### src/rtl/cpu_fetch_pkg.sv
// Shared fetch-stage definitions: address/instruction widths, reset PC,
// sequential step, HALT encoding and the fetch FSM state type.
package cpu_fetch_pkg;

    localparam int ADDR_W  = 8;
    localparam int INSTR_W = 16;

    localparam logic [ADDR_W-1:0]  RESET_PC  = 8'h00;
    localparam logic [ADDR_W-1:0]  PC_STEP   = 8'd2;
    localparam logic [INSTR_W-1:0] HALT_WORD = 16'h0000;

    // Instructions are halfword aligned, so redirect targets drop bit 0.
    localparam logic [ADDR_W-1:0]  PC_ALIGN_MASK = {{(ADDR_W-1){1'b1}}, 1'b0};

    typedef enum logic {
        FETCH_RUN    = 1'b0,
        FETCH_HALTED = 1'b1
    } fetch_state_t;

endpackage

### src/rtl/fetch_perf_counter.sv
// Saturating up-counter with enable and synchronous active-low clear,
// used to count instructions captured into the IF/ID register.
module fetch_perf_counter #(
    parameter int W = 16
) (
    input  logic         clk,
    input  logic         reset_n,
    input  logic         en,
    output logic [W-1:0] count
);

    logic [W-1:0] count_q;
    logic [W-1:0] count_d;

    always_comb begin
        count_d = count_q;
        if (en && (count_q != {W{1'b1}})) begin
            count_d = count_q + W'(1);
        end
    end

    always_ff @(posedge clk) begin
        if (!reset_n) begin
            count_q <= '0;
        end else begin
            count_q <= count_d;
        end
    end

    assign count = count_q;

endmodule

### src/rtl/instruction_fetch_unit.sv
// Fetch stage: PC register, IF/ID capture, stall/redirect handling and HALT FSM.
// Define FETCH_PERF_CNT_EN to build the captured-instruction counter on fetch_count.
module instruction_fetch_unit
    import cpu_fetch_pkg::*;
(
    input  logic               clk,
    input  logic               reset_n,
    output logic [ADDR_W-1:0]  imem_addr,
    input  logic [INSTR_W-1:0] imem_data,
    input  logic               stall,
    input  logic               branch_taken,
    input  logic [ADDR_W-1:0]  branch_target,
    output logic [INSTR_W-1:0] if_instr,
    output logic [ADDR_W-1:0]  if_pc,
    output logic               if_valid,
    output logic               halted,
    output logic [15:0]        fetch_count
);

    fetch_state_t       state_q,    state_d;
    logic [ADDR_W-1:0]  pc_q,       pc_d;
    logic [INSTR_W-1:0] if_instr_q, if_instr_d;
    logic [ADDR_W-1:0]  if_pc_q,    if_pc_d;
    logic               if_valid_q, if_valid_d;

    // Priority: redirect beats stall beats normal fetch; HALTED only emits bubbles.
    always_comb begin
        state_d    = state_q;
        pc_d       = pc_q;
        if_instr_d = if_instr_q;
        if_pc_d    = if_pc_q;
        if_valid_d = if_valid_q;

        if (branch_taken) begin
            pc_d       = branch_target & PC_ALIGN_MASK;
            if_valid_d = 1'b0;
            state_d    = FETCH_RUN;
        end else if (!stall) begin
            case (state_q)
                FETCH_RUN: begin
                    if_instr_d = imem_data;
                    if_pc_d    = pc_q;
                    if_valid_d = 1'b1;
                    if (imem_data == HALT_WORD) begin
                        state_d = FETCH_HALTED;
                    end else begin
                        pc_d = pc_q + PC_STEP;
                    end
                end
                default: begin
                    if_valid_d = 1'b0;
                end
            endcase
        end
    end

    always_ff @(posedge clk) begin
        if (!reset_n) begin
            state_q    <= FETCH_RUN;
            pc_q       <= RESET_PC;
            if_instr_q <= '0;
            if_pc_q    <= '0;
            if_valid_q <= 1'b0;
        end else begin
            state_q    <= state_d;
            pc_q       <= pc_d;
            if_instr_q <= if_instr_d;
            if_pc_q    <= if_pc_d;
            if_valid_q <= if_valid_d;
        end
    end

    assign imem_addr = pc_q;
    assign if_instr  = if_instr_q;
    assign if_pc     = if_pc_q;
    assign if_valid  = if_valid_q;
    assign halted    = (state_q == FETCH_HALTED);

`ifdef FETCH_PERF_CNT_EN
    logic capture_en;

    // Same condition that loads if_valid with 1.
    assign capture_en = !branch_taken && !stall && (state_q == FETCH_RUN);

    fetch_perf_counter #(
        .W(16)
    ) u_perf_counter (
        .clk    (clk),
        .reset_n(reset_n),
        .en     (capture_en),
        .count  (fetch_count)
    );
`else
    assign fetch_count = 16'h0000;
`endif

endmodule

### config.mk
export PLATFORM = ihp-sg13g2
export DESIGN_NAME = instruction_fetch_unit
export DESIGN_NICKNAME = d
export VERILOG_FILES = /design/src/rtl/cpu_fetch_pkg.sv /design/src/rtl/fetch_perf_counter.sv /design/src/rtl/instruction_fetch_unit.sv
export SDC_FILE = /design/constraint.sdc
export NUM_CORES = 1
export LEC_CHECK = 0
export ABC_AREA = 1
export BUFFER_PORTS_ARGS = -buffer_cell sg13g2_buf_1
export CAP_MARGIN = 10
export CORE_MARGIN = 20
export CORE_UTILIZATION = 49
export DETAILED_ROUTE_END_ITERATION = 6
export GPL_ROUTABILITY_DRIVEN = 0
export PLACE_DENSITY = 0.81
export SLEW_MARGIN = 20
export SYNTH_ARGS = -nofsm -noshare
export SYNTH_HDL_FRONTEND = slang
export SYNTH_SLANG_ARGS = --single-unit
### constraint.sdc
create_clock -name clk -period 1.6 [get_ports clk]
set_clock_uncertainty 0.2 [all_clocks]
set_input_delay 0 -clock clk [delete_from_list [all_inputs] [get_ports clk]]
set_output_delay 0 -clock clk [all_outputs]
set_load 0.01 [all_outputs]
# Word-level counts from Yosys, hierarchy flattened
# Index checks and enable logic that the tools add are counted.
dict set report totals {
  register_bits 34
  latch_bits 0
  ram_bits 0
  rom_bits 0
  in_bits 28
  output_inout_bits 50
  word_cells 27
  mem_count 0
}
dict set report op_classes {
  add_sub_neg 1
  n_mul 0
  div 0
  n_lt_le_gt_ge 0
  eq_ne 3
  shifts 0
  n_mux 7
  n_bitwise 5
  n_reduce_logical 5
}
# operator count
set ops {}
lappend ops {{8-bit two-way mux} 4}
lappend ops {{16-bit logical NOT} 1}
lappend ops {{3-bit AND reduction} 3}
lappend ops {{8-bit by 2-bit adder with 8-bit output, second input constant} 1}
lappend ops {{1-bit inverter} 5}
lappend ops {{2-bit != test, second input constant} 2}
lappend ops {{1-bit two-way mux} 3}
lappend ops {{2-bit by 1-bit != test with 1-bit output, second input constant} 1}
lappend ops {{2-bit OR reduction} 1}

# Longest topological paths before layout
# Gate-level depths: netlist of run 1.
dict set report logic_depth {
  word_depth 5
  mapped_depth 10
}

# Worst setup path before layout of run 1
# Ideal clock, no wire load.
dict set report synth_timing {
  path_type {register to register}
  startpoint {register pc_q[2] (netlist: imem_addr[2])}
  endpoint {register pc_q[7] (netlist: imem_addr[7])}
  setup_ns 0.121
  arrival_ns 0.810
  t_required_ns 1.279
  slack_ns 0.468
  stages_incl_launch_ff 8
  n_path_buf 0
  period_less_slack_ns 1.132
  cell_sequence {dfrbpq_1 nand3_1 nor2_2 nand3_1 inv_2 nor2b_1 nor2b_1 a21oi_2}
}
dict set report synth_between {
  elab_chain_cells 5
}
# item line
set synth_lines {}
lappend synth_lines {{from (decl)} instruction_fetch_unit.sv:21} ;# logic [ADDR_W-1:0] pc_q, pc_d;
lappend synth_lines {{from (signal assigned)} instruction_fetch_unit.sv:66} ;# pc_q <= pc_d;
lappend synth_lines {{8-bit by 2-bit adder with 8-bit output} instruction_fetch_unit.sv:47} ;# pc_d = pc_q + PC_STEP;
lappend synth_lines {{8-bit two-way mux} instruction_fetch_unit.sv:44} ;# if (imem_data == HALT_WORD) begin
lappend synth_lines {{8-bit two-way mux} instruction_fetch_unit.sv:39} ;# case (state_q)
lappend synth_lines {{8-bit two-way mux} instruction_fetch_unit.sv:38} ;# end else if (!stall) begin
lappend synth_lines {{8-bit two-way mux} instruction_fetch_unit.sv:34} ;# if (branch_taken) begin
# Every way passes these cells. The select of a mux whose other input is x is not followed.
# A chain may end at the register's enable or synchronous reset.

# Worst setup path in the final report of run 1
dict set report layout_timing {
  startpoint {input stall}
  endpoint {register pc_q[4] (netlist: imem_addr[4])}
}
dict set report layout_between {
  elab_chain_cells 2
}
# item line
set layout_lines {}
lappend layout_lines {{from (decl)} instruction_fetch_unit.sv:10} ;# input logic stall,
lappend layout_lines {{2-bit by 1-bit != test with 1-bit output (no source line)} --}
lappend layout_lines {{3-bit AND reduction (no source line)} --}
# Every way passes these cells.

==> metrics.md, run 1 <==
| Metric | Value |
|---|---|
| Hold Crit Class | `register to register` |
| Worst R2R Path Depth | `8` |
| TritonCTS Buffers | `9` |
| Drt pass-1 iters | `4` |
| Clock transition at path regs | `0.04 ns` |
| Worst setup startpoint | `stall` |
| Final #Nets | `372` |
| Peak supply drop | `3.98 mV` |
| Slew HR | `0.927` |
| R2R setup slack | `0.13 ns` |
| GRT Residual Overflow | `0` |
| Final hold vios | `0` |
| Antenna viol nets, final | `0` |
| Critical path, cell by cell | `dlygate4sd3_1 > buf_1 > nor2_2 > inv_1 > nor2_2 > nand2_2 > nor2_1 > a21oi_1 > a21oi_1 > dlygate4sd3_1` |
| Synth area leader | `dfrbpq_1` |
| Share of cells above drive strength 1 | `0.0643` |
| Tapcell count | `0` |
| DR WL Metal3 | `2.70 mm` |
| DR vias | `1,630` |
| Worst path max stage delay | `0.38 ns` |
| Top cell type's share of synthesized area | `0.518` |
| Syn Inst Count | `206` |
| Htree depth | `3` |
| CP endpoint | `imem_addr[4]$_SDFFE_PN0P_` |
| LEAKAGE | `126 nW` |
| Int Power | `1.44 mW` |
| Part of the cycle the worst path needs | `0.953` |
| Metal4 WL | `149 um` |
| Critical Path AT | `1.42 ns` |
| Worst EP required | `1.49 ns` |
| First-pass GRT wire length | `10.6 mm` |
| Boundary Pins | `78` |
| RSZ-0062 raised after global routing | `no` |
| Die area | `14,100 um2` |
| NetSw | `306 uW` |
| Min Clock Period, post-route | `1.52 ns` |
| CTS sink cnt | `32` |
| Core ar. | `5910 um2` |
| # setup viols final | `0` |
| Vias in the first global route | `1,627` |
| Fin. max-slew vios | `0` |
| Worst-path fanout max | `6` |
| Synthesis Warnings | `1` |
| Slowest cell on crit path | `dlygate4sd3_1` |
| Total of fill cells in the finished design | `283` |
| DP HPWL | `5.35 mm` |
| Endpoint class of the critical path | `register` |
| Max Freq | `0.656 GHz` |
| Area contributors post-synth | `dfrbpq_1 (52%), a21oi_1 (9.6%), o21ai_1 (8.1%), inv_1 (4.9%), buf_1 (4.8%)` |
| Die height | `119 um` |
| PwrDens | `406 nW/um2` |
| Dominant delay contributor by cell family on the critical path | `buffers and inverters` |
| CTS tree | `built` |
| Slew at the pin closest to its max-slew limit | `0.184 ns` |
| DRC | `0` |
| Synthesized area | `3030 um2` |
| Sequential fraction of the synthesis area | `0.518` |
| Area Growth Syn to Fin | `42.2%` |
| Reg2reg start | `halted$_SDFFE_PP0N_` |
| Die width | `119 um` |
| Count of cell types in the netlist | `23` |
| WL final | `6.95 mm` |
| Pins over their fanout limit | `0` |
| Rows | `20` |
| Combinational Power Share | `0.121` |
| Skew-Pair Late Insertion Delay | `0.22 ns` |
| Critical path depth | `10` |
| Ant. Diodes | `0` |
| Overall Global Routing Usage | `0.0703` |
| Flop pwr share | `0.663` |
| Buf+Inv Stages, Crit Path | `4` |
| Syn Area/Cell | `14.7 um2` |
| PortBufs | `58` |
| Pin count of the biggest net entering global routing | `9` |
| Bufs on Longest Clock Path | `2` |
| Vias per std cell | `4.77` |
| Switching share of power | `0.175` |
| Worst r2r dst | `imem_addr[4]$_SDFFE_PN0P_` |
| Drt wl/cell | `20.3 um` |
| Clock root cell | `buf_4` |
| Synthesized flop and latch total | `32` |
| Crit start category | `input pin` |
| Clock power share | `0.215` |
| Status | `complete, no violations` |
| Max-cap viol count | `0` |
| Initial core utilization | `0.512` |
| Initial DRC Count | `57` |
| TNS Setup | `0 ns` |
| Initial antenna violation count | `0` |
| Post-route Metal2 wirelength | `4.10 mm` |
| Crit path kind | `input pin to register` |
| Pwr Total | `1.75 mW` |
==> cells in the mapped netlist, drive strengths merged <==
cell,number
xnor2,2
nor3,1
buf,27
inv,28
tielo,1
or2,1
tiehi,1
nor2,23
nand3,6
a21oi,33
and3,1
nand2b,1
nor2b,2
nand2,20
o21ai,27
dfrbpq,32
==> flip-flops by register name, summed over array words and instances, names as in the netlist <==
name       cells
imem_addr      7
if_instr      16
if_valid       1
if_pc          7
halted         1
==> worst min path at each step <==
stage | from | to | slack (ns) | depth (start not counted)
finish | if_pc[1]$_SDFFE_PN0P_ | if_pc[1]$_SDFFE_PN0P_ | 0.11 | 2
global placement | imem_data[0] | if_instr[0]$_SDFFE_PN0P_ | -0.03 | 3
detailed placement | imem_data[0] | if_instr[0]$_SDFFE_PN0P_ | -0.02 | 3
global route | if_pc[1]$_SDFFE_PN0P_ | if_pc[1]$_SDFFE_PN0P_ | 0.12 | 2
floorplan | imem_data[0] | if_instr[0]$_SDFFE_PN0P_ | -0.10 | 2
CTS | if_pc[1]$_SDFFE_PN0P_ | if_pc[1]$_SDFFE_PN0P_ | 0.11 | 2
==> worst register-to-register path, stage delays in order (launching register included) <==
cell	delay [ns]
dfrbpq_1	0.20
nor2_2	0.08
inv_1	0.08
nor2_2	0.14
nand2_2	0.09
nor2_1	0.06
a21oi_1	0.04
a21oi_1	0.08
dlygate4sd3_1	0.38
==> cell usage in the layout, fill, tap and decap left out, types with 16 or more instances in the layout <==
cell type	Yosys	final
dlygate4sd3_1	0	31
tielo	1	18
buf_1	20	74
tiehi	1	32
nand2_1	17	16
dfrbpq_1	32	32
inv_1	27	27
a21oi_1	32	32
nor2_1	19	17
o21ai_1	27	27
==> power groups by stage <==
stage	registers, mW	logic [mW]	clock network, mW
3_5_place_dp	1.17	0.158	0
2_1_floorplan	1.18	0.100	0
6_report	1.16	0.212	0.376
3_3_place_gp	1.17	0.155	0
4_1_cts	1.16	0.208	0.388
5_1_grt	1.16	0.237	0.415
==> logic make-up after synthesis <==
| kind of cell | Yosys count | share of synthesized area |
|---|---|---|
| AO/OA/AOI/OAI | 60 | 0.182 |
| XOR/XNOR | 2 | 0.00959 |
| buffers and inverters | 55 | 0.138 |
| flip-flops | 32 | 0.518 |
| other | 2 | 0.00479 |
| AND/OR/NAND/NOR | 55 | 0.149 |
==> final cells by class <==
class                           count  area (um2)  share of cell area
Clock buffer                        9         131              0.0303
Inverter                           28         154              0.0358
Multi-Input combinational cell    117        1040               0.241
Sequential cell                    32        1570               0.364
Tie cell                           50         363              0.0842
Timing Repair Buffer              106        1050               0.244
==> through the flow <==
step,utilization,hold WS (ns),area (um2),setup slack (ns),instances
final,0.728,0.108,4310,0.0755,342
after global routing,0.728,0.119,4310,0.0145,342
after CTS,0.725,0.108,4290,0.0467,340
after detailed placement,0.615,-0.0246,3640,0.283,299
after global placement,0.615,-0.0302,3640,0.309,299
after floorplan,-,-0.101,3380,0.468,254
==> routing by layer <==
metal | up-vias | track usage | share of wire
Metal5 | - | 0 | 0
Metal4 | 0 | 0 | 0.021
Metal3 | 36 | 0.0923 | 0.39
Metal2 | 705 | 0.204 | 0.59
Metal1 | 889 | - | -
==> what timing repair did <==
action	4_1_cts	5_1_grt
resized for setup	0	4
hold buffers	32	0
setup endpoints to repair	0	2
setup buffers	0	3
hold endpoints to repair	30	0
Note: power is estimated with default switching activity, not from simulation.
==> run 2, diff against run 1 <==
- BUFFER_PORTS_ARGS: -buffer_cell sg13g2_buf_1 -> default
- CORE_UTILIZATION: 49 -> 55
- DONT_BUFFER_PORTS: default -> 1
- PLACE_DENSITY: 0.81 -> 0.76
- clock period: 1.6 -> 1.4 ns (I/O delays scaled with it)
==> metrics.md, run 2 (synthesized netlist as in run 1, its figures left out) <==
| Metric | Value |
|---|---|
| Status | `complete, no violations` |
| DRC | `0 (unchanged)` |
| Core ar. | `5030 um2 (-15%)` |
| PwrDens | `512 nW/um2 (+26%)` |
| PortBufs | `0 (-100%)` |
| Crit start category | `input pin` |
| Clock root cell | `buf_4` |
| GRT Residual Overflow | `0 (unchanged)` |
| Drt pass-1 iters | `4 (unchanged)` |
| Area Growth Syn to Fin | `26.0%` |
| Commonest non-fill, non-tap cells in the layout | `a21oi_1 (32), tiehi (32), dfrbpq_1 (31)` |
| Core Util, Final | `0.759 (+0.0304)` |
| Final #Nets | `310 (-17%)` |
| Boundary Pins | `78 (unchanged)` |
| Setup Buffers After CTS | `0 (unchanged)` |
| DR WL Metal3 | `2.92 mm (+8.3%)` |
| Drt wl/cell | `23.1 um (+14%)` |
| Vias per std cell | `5.12 (+7.5%)` |
| Die width | `114 um (-3.7%)` |
| Fin. max-slew vios | `0 (unchanged)` |
| Metal4 WL | `52 um (-65%)` |
| DP HPWL | `4.85 mm (-9.3%)` |
| Die height | `114 um (-3.7%)` |
| LEAKAGE | `98.1 nW (-22%)` |
| Post-route Metal2 wirelength | `3.51 mm (-14%)` |
| Max Freq | `0.746 GHz` |
| Min Clock Period, post-route | `1.34 ns` |
| Tapcell count | `0 (unchanged)` |
| Vias in the first global route | `1,372 (-16%)` |
| Pin count of the biggest net entering global routing | `29 (+20)` |
| Slew HR | `0.926 (about the same)` |
| Initial core utilization | `0.602 (+0.0901)` |
| WL final | `6.48 mm (-6.7%)` |
| Buf+Inv Stages, Crit Path | `4 (unchanged)` |
| TritonCTS Buffers | `9 (unchanged)` |
| CTS sink cnt | `32 (unchanged)` |
| Part of the cycle the worst path needs | `0.957` |
| Max reg flops | `16 (unchanged)` |
| Worst-path fanout max | `7 (+1)` |
| Ant. Diodes | `0 (unchanged)` |
| Overall Global Routing Usage | `0.0676 (-0.00268)` |
| Rows | `18 (-10%)` |
| Multi-input combinational cell area | `1030 um2 (-1.0%)` |
| Max-cap viol count | `0 (unchanged)` |
| Total of fill cells in the finished design | `230 (-19%)` |
| Antenna viol nets, final | `0 (unchanged)` |
| Final hold vios | `0 (unchanged)` |
| Htree depth | `3 (unchanged)` |
| # setup viols final | `0 (unchanged)` |
| TNS Setup | `0 ns (unchanged)` |
| Bufs on Longest Clock Path | `2 (unchanged)` |
| Hold Crit Class | `input pin to register` |
| Skew-Pair Late Insertion Delay | `0.21 ns (about the same)` |
| Die area | `13,000 um2 (-7.3%)` |
| First-pass GRT wire length | `9.24 mm (-13%)` |
| Worst EP required | `1.29 ns (-0.20 ns)` |
| Clock transition at path regs | `0.04 ns (about the same)` |
| RSZ-0062 raised after global routing | `no` |
| Slew at the pin closest to its max-slew limit | `0.185 ns (+0.00159 ns)` |
| Initial antenna violation count | `0 (unchanged)` |
| Initial DRC Count | `68 (+19%)` |
| Sequential Area | `1570 um2 (+0.12%)` |
| Critical Path AT | `1.23 ns (-0.19 ns)` |
| Dominant delay contributor by cell family on the critical path | `buffers and inverters` |
| Endpoint class of the critical path | `register` |
| Peak supply drop | `5.06 mV (+27%)` |
| Slowest cell on crit path | `dlygate4sd3_1` |
| Crit path kind | `input pin to register` |
| DR vias | `1,434 (-12%)` |
| CTS tree | `built` |
| Share of cells above drive strength 1 | `0.0786 (+0.0142)` |
| Pins over their fanout limit | `0 (unchanged)` |
| Critical path, cell by cell | `dlygate4sd3_1 > nor2_2 > inv_1 > nor2_2 > buf_2 > dlygate4sd3_1 > a21oi_1` |
| Worst path max stage delay | `0.40 ns (+0.02 ns)` |
-- run 2: repair_timing --
action                                  in CTS  in global routing
endpoints found under the hold margin       32                  0
endpoints found under the setup margin       0                  3
hold buffers                                27                  0
resized for setup                            0                  2
-- run 2: cell type report --
cell class,count,share of cell area
Sequential cell,32,0.411
Multi-Input combinational cell,117,0.270
Timing Repair Buffer,44,0.149
Tie cell,50,0.0951
Inverter,28,0.0404
Clock buffer,9,0.0342
-- run 2: worst paths after layout --
path	startpoint	endpoint	depth (start not counted)	slack (ns)
setup / recovery	stall	if_pc[5]$_SDFFE_PN0P_	7	0.06
setup reg to reg	halted$_SDFFE_PP0N_	if_pc[5]$_SDFFE_PN0P_	6	0.06
hold / removal	imem_data[3]	if_instr[3]$_SDFFE_PN0P_	3	0.08
hold reg to reg	halted$_SDFFE_PP0N_	halted$_SDFFE_PP0N_	2	0.12
-- run 2: power by group --
part | internal, mW | switching, mW
registers | 1.30 | 0.0365
clock network | 0.235 | 0.199
logic | 0.0794 | 0.104
total | 1.62 | 0.339
-- run 2: worst reg2reg max path: stages (launching register included) --
cell	delay [ns]
dfrbpq_2	0.20
nor2_2	0.07
inv_1	0.08
nor2_2	0.08
buf_2	0.12
dlygate4sd3_1	0.40
a21oi_1	0.06
-- run 2: layer usage --
metal / up-vias / share of wire / global-route usage
Metal5: - / 0 / 0
Metal4: 0 / 0.0080 / 0
Metal3: 18 / 0.45 / 0.107
Metal2: 645 / 0.54 / 0.171
Metal1: 771 / - / -
-- run 2: per-stage QoR --
| step | setup WS (ns) | instances | hold WS (ns) | area [um2] | total power [mW] |
|---|---|---|---|---|---|
| 6_report | 0.0603 | 280 | 0.0838 | 3820 | 1.96 |
| 5_1_grt | 0.0133 | 280 | 0.0789 | 3820 | 2.03 |
| 4_1_cts | 0.0251 | 275 | 0.0700 | 3780 | 1.96 |
| 3_5_place_dp | 0.114 | 239 | -0.0982 | 3200 | 1.47 |
| 3_3_place_gp | 0.171 | 239 | -0.101 | 3200 | 1.46 |
| 2_1_floorplan | 0.268 | 254 | -0.101 | 3380 | 1.46 |
==> run 3, diff against run 2 <==
- CORE_UTILIZATION: 55 -> 61
- PLACE_DENSITY: 0.76 -> 0.8
- clock period: 1.4 -> 1.47 ns (I/O delays scaled with it)
==> metrics.md, run 3 (synthesized netlist as in run 1, its figures left out) <==
| Metric | Value |
|---|---|
| Drt pass-1 iters | `4 (unchanged)` |
| Tapcell count | `0 (unchanged)` |
| Slew HR | `0.926 (about the same)` |
| Core Util, Final | `0.852 (+0.0935)` |
| Skew-Pair Late Insertion Delay | `0.21 ns (about the same)` |
| TNS Setup | `0 ns (unchanged)` |
| DR vias | `1,465 (+2.2%)` |
| Initial antenna violation count | `0 (unchanged)` |
| Hold Startpoint | `imem_data[9]` |
| Vias per std cell | `5.20 (+1.4%)` |
| Peak supply drop | `4.27 mV (-16%)` |
| Fin. max-slew vios | `0 (unchanged)` |
| Core ar. | `4500 um2 (-10%)` |
| Clock root cell | `buf_4` |
| Vias in the first global route | `1,487 (+8.4%)` |
| Max-cap viol count | `0 (unchanged)` |
| Pwr Total | `1.86 mW (-4.8%)` |
| Endpoint class of the critical path | `register` |
| TritonCTS Buffers | `9 (unchanged)` |
| DRC | `0 (unchanged)` |
| Finished Cell Area | `3840 um2 (+0.57%)` |
| Clock transition at path regs | `0.04 ns (about the same)` |
| WL final | `6.92 mm (+6.7%)` |
| Bufs on Longest Clock Path | `2 (unchanged)` |
| Rows | `17 (-1)` |
| CTS sink cnt | `32 (unchanged)` |
| Area Growth Syn to Fin | `26.7%` |
| Slew at the pin closest to its max-slew limit | `0.186 ns (+0.000268 ns)` |
| Share of cells above drive strength 1 | `0.0816 (+0.00299)` |
| DP Area | `3190 um2 (-0.57%)` |
| Hold endpoint | `if_instr[9]$_SDFFE_PN0P_` |
| Critical Path AT | `1.32 ns (+0.09 ns)` |
| # setup viols final | `0 (unchanged)` |
| Pins over their fanout limit | `0 (unchanged)` |
| Metal4 WL | `93 um (+79%)` |
| Pin count of the biggest net entering global routing | `29 (unchanged)` |
| Max Freq | `0.701 GHz` |
| R2R setup slack | `0.07 ns (about the same)` |
| Final Non-Filler Cells | `282 (+0.71%)` |
| Max reg flops | `16 (unchanged)` |
| Worst r2r dst | `imem_addr[3]$_SDFFE_PN0P_` |
| Die height | `110 um (-3.3%)` |
| Post-route Metal2 wirelength | `3.83 mm (+9.1%)` |
| Crit path kind | `input pin to register` |
| LEAKAGE | `66.3 nW (-32%)` |
| Worst EP required | `1.36 ns (+0.07 ns)` |
| Drt wl/cell | `24.5 um (+5.9%)` |
| PwrDens | `485 nW/um2 (-5.4%)` |
| Final hold vios | `0 (unchanged)` |
| Crit start category | `input pin` |
| Hold Path Stages | `3 (unchanged)` |
| Commonest non-fill, non-tap cells in the layout | `a21oi_1 (32), dfrbpq_1 (32), tiehi (32)` |
| Die area | `12,200 um2 (-6.5%)` |
| Ant. Diodes | `0 (unchanged)` |
| Htree depth | `3 (unchanged)` |
| Initial DRC Count | `101 (+49%)` |
| Worst-path fanout max | `8 (+1)` |
| DR WL Metal3 | `2.99 mm (+2.5%)` |
| GRT Residual Overflow | `0 (unchanged)` |
| Worst R2R Path Depth | `5 (-1)` |
| Antenna viol nets, final | `0 (unchanged)` |
| First-pass GRT wire length | `10.1 mm (+9.1%)` |
| CTS tree | `built` |
| Die width | `110 um (-3.3%)` |
| DP HPWL | `4.93 mm (+1.7%)` |
| Initial core utilization | `0.672 (+0.0703)` |
| Final #Nets | `312 (+0.65%)` |
| Reg2reg start | `imem_addr[1]$_SDFFE_PN0P_` |
| Overall Global Routing Usage | `0.0779 (+0.0102)` |
| Hold Crit Class | `input pin to register` |
| Placed cells | `237 (-0.84%)` |
| Boundary Pins | `78 (unchanged)` |
| Status | `complete, no violations` |
| Min Clock Period, post-route | `1.43 ns` |
| Part of the cycle the worst path needs | `0.971` |
| PortBufs | `0 (unchanged)` |
run 3: cell types whose count changed in the layout (fill, tap and decap cells not counted):
cell      change
nor2_2        +3
buf_2         -2
buf_1         +4
inv_2         +1
nor2_1        -3
dfrbpq_1      +1
dfrbpq_2      -1
inv_1         -1
run 3: worst max path at each step:
stage | end | startpoint | slack [ns]
final | imem_addr[3]$_SDFFE_PN0P_ | branch_taken | 0.04
after global routing | halted$_SDFFE_PP0N_ | imem_data[2] | -0.008
after CTS | imem_addr[3]$_SDFFE_PN0P_ | branch_taken | 0.05
after detailed placement | if_instr[1]$_SDFFE_PN0P_ | halted$_SDFFE_PP0N_ | 0.15
after global placement | if_instr[2]$_SDFFE_PN0P_ | halted$_SDFFE_PP0N_ | 0.20
after floorplan | imem_addr[7]$_SDFFE_PN0P_ | imem_addr[2]$_SDFFE_PN0P_ | 0.34
run 3: routing by layer:
layer	part of all wire	GRT usage
Metal2	0.55	0.207
Metal3	0.43	0.116
Metal4	0.013	0
Metal5	0	0
run 3: final cells by class:
type / instances / area, um2
Inverter: 28 / 156
Clock buffer: 9 / 131
Tie cell: 50 / 363
Timing Repair Buffer: 46 / 581
Fill cell: 172 / 666
Sequential cell: 32 / 1570
Multi-Input combinational cell: 117 / 1040
run 3: per-stage QoR:
step	hold slack, ns	setup slack, ns
detailed placement	-0.0975	0.150
finish	0.0816	0.0431
global route	0.0767	-0.00828
CTS	0.0723	0.0454
floorplan	-0.101	0.338
global placement	-0.0992	0.196
run 3: worst max-delay path, cell delays in order:
cell	delay, ns
dlygate4sd3_1	0.39
buf_1	0.17
inv_2	0.10
and3_1	0.14
a21oi_1	0.04
dlygate4sd3_1	0.39
a21oi_1	0.07
run 3: where the power goes:
group	switching [mW]	total (mW)	internal [mW]
Sequential	0.0385	1.28	1.24
Clock	0.183	0.406	0.223
Combinational	0.102	0.176	0.0740
Total	0.324	1.86	1.54
run 3: timing repair:
action | CTS | global route
gates resized for setup | 0 | 5
endpoints found under the hold margin | 32 | 0
setup buffers | 0 | 4
endpoints found under the setup margin | 0 | 2
hold buffers | 27 | 0
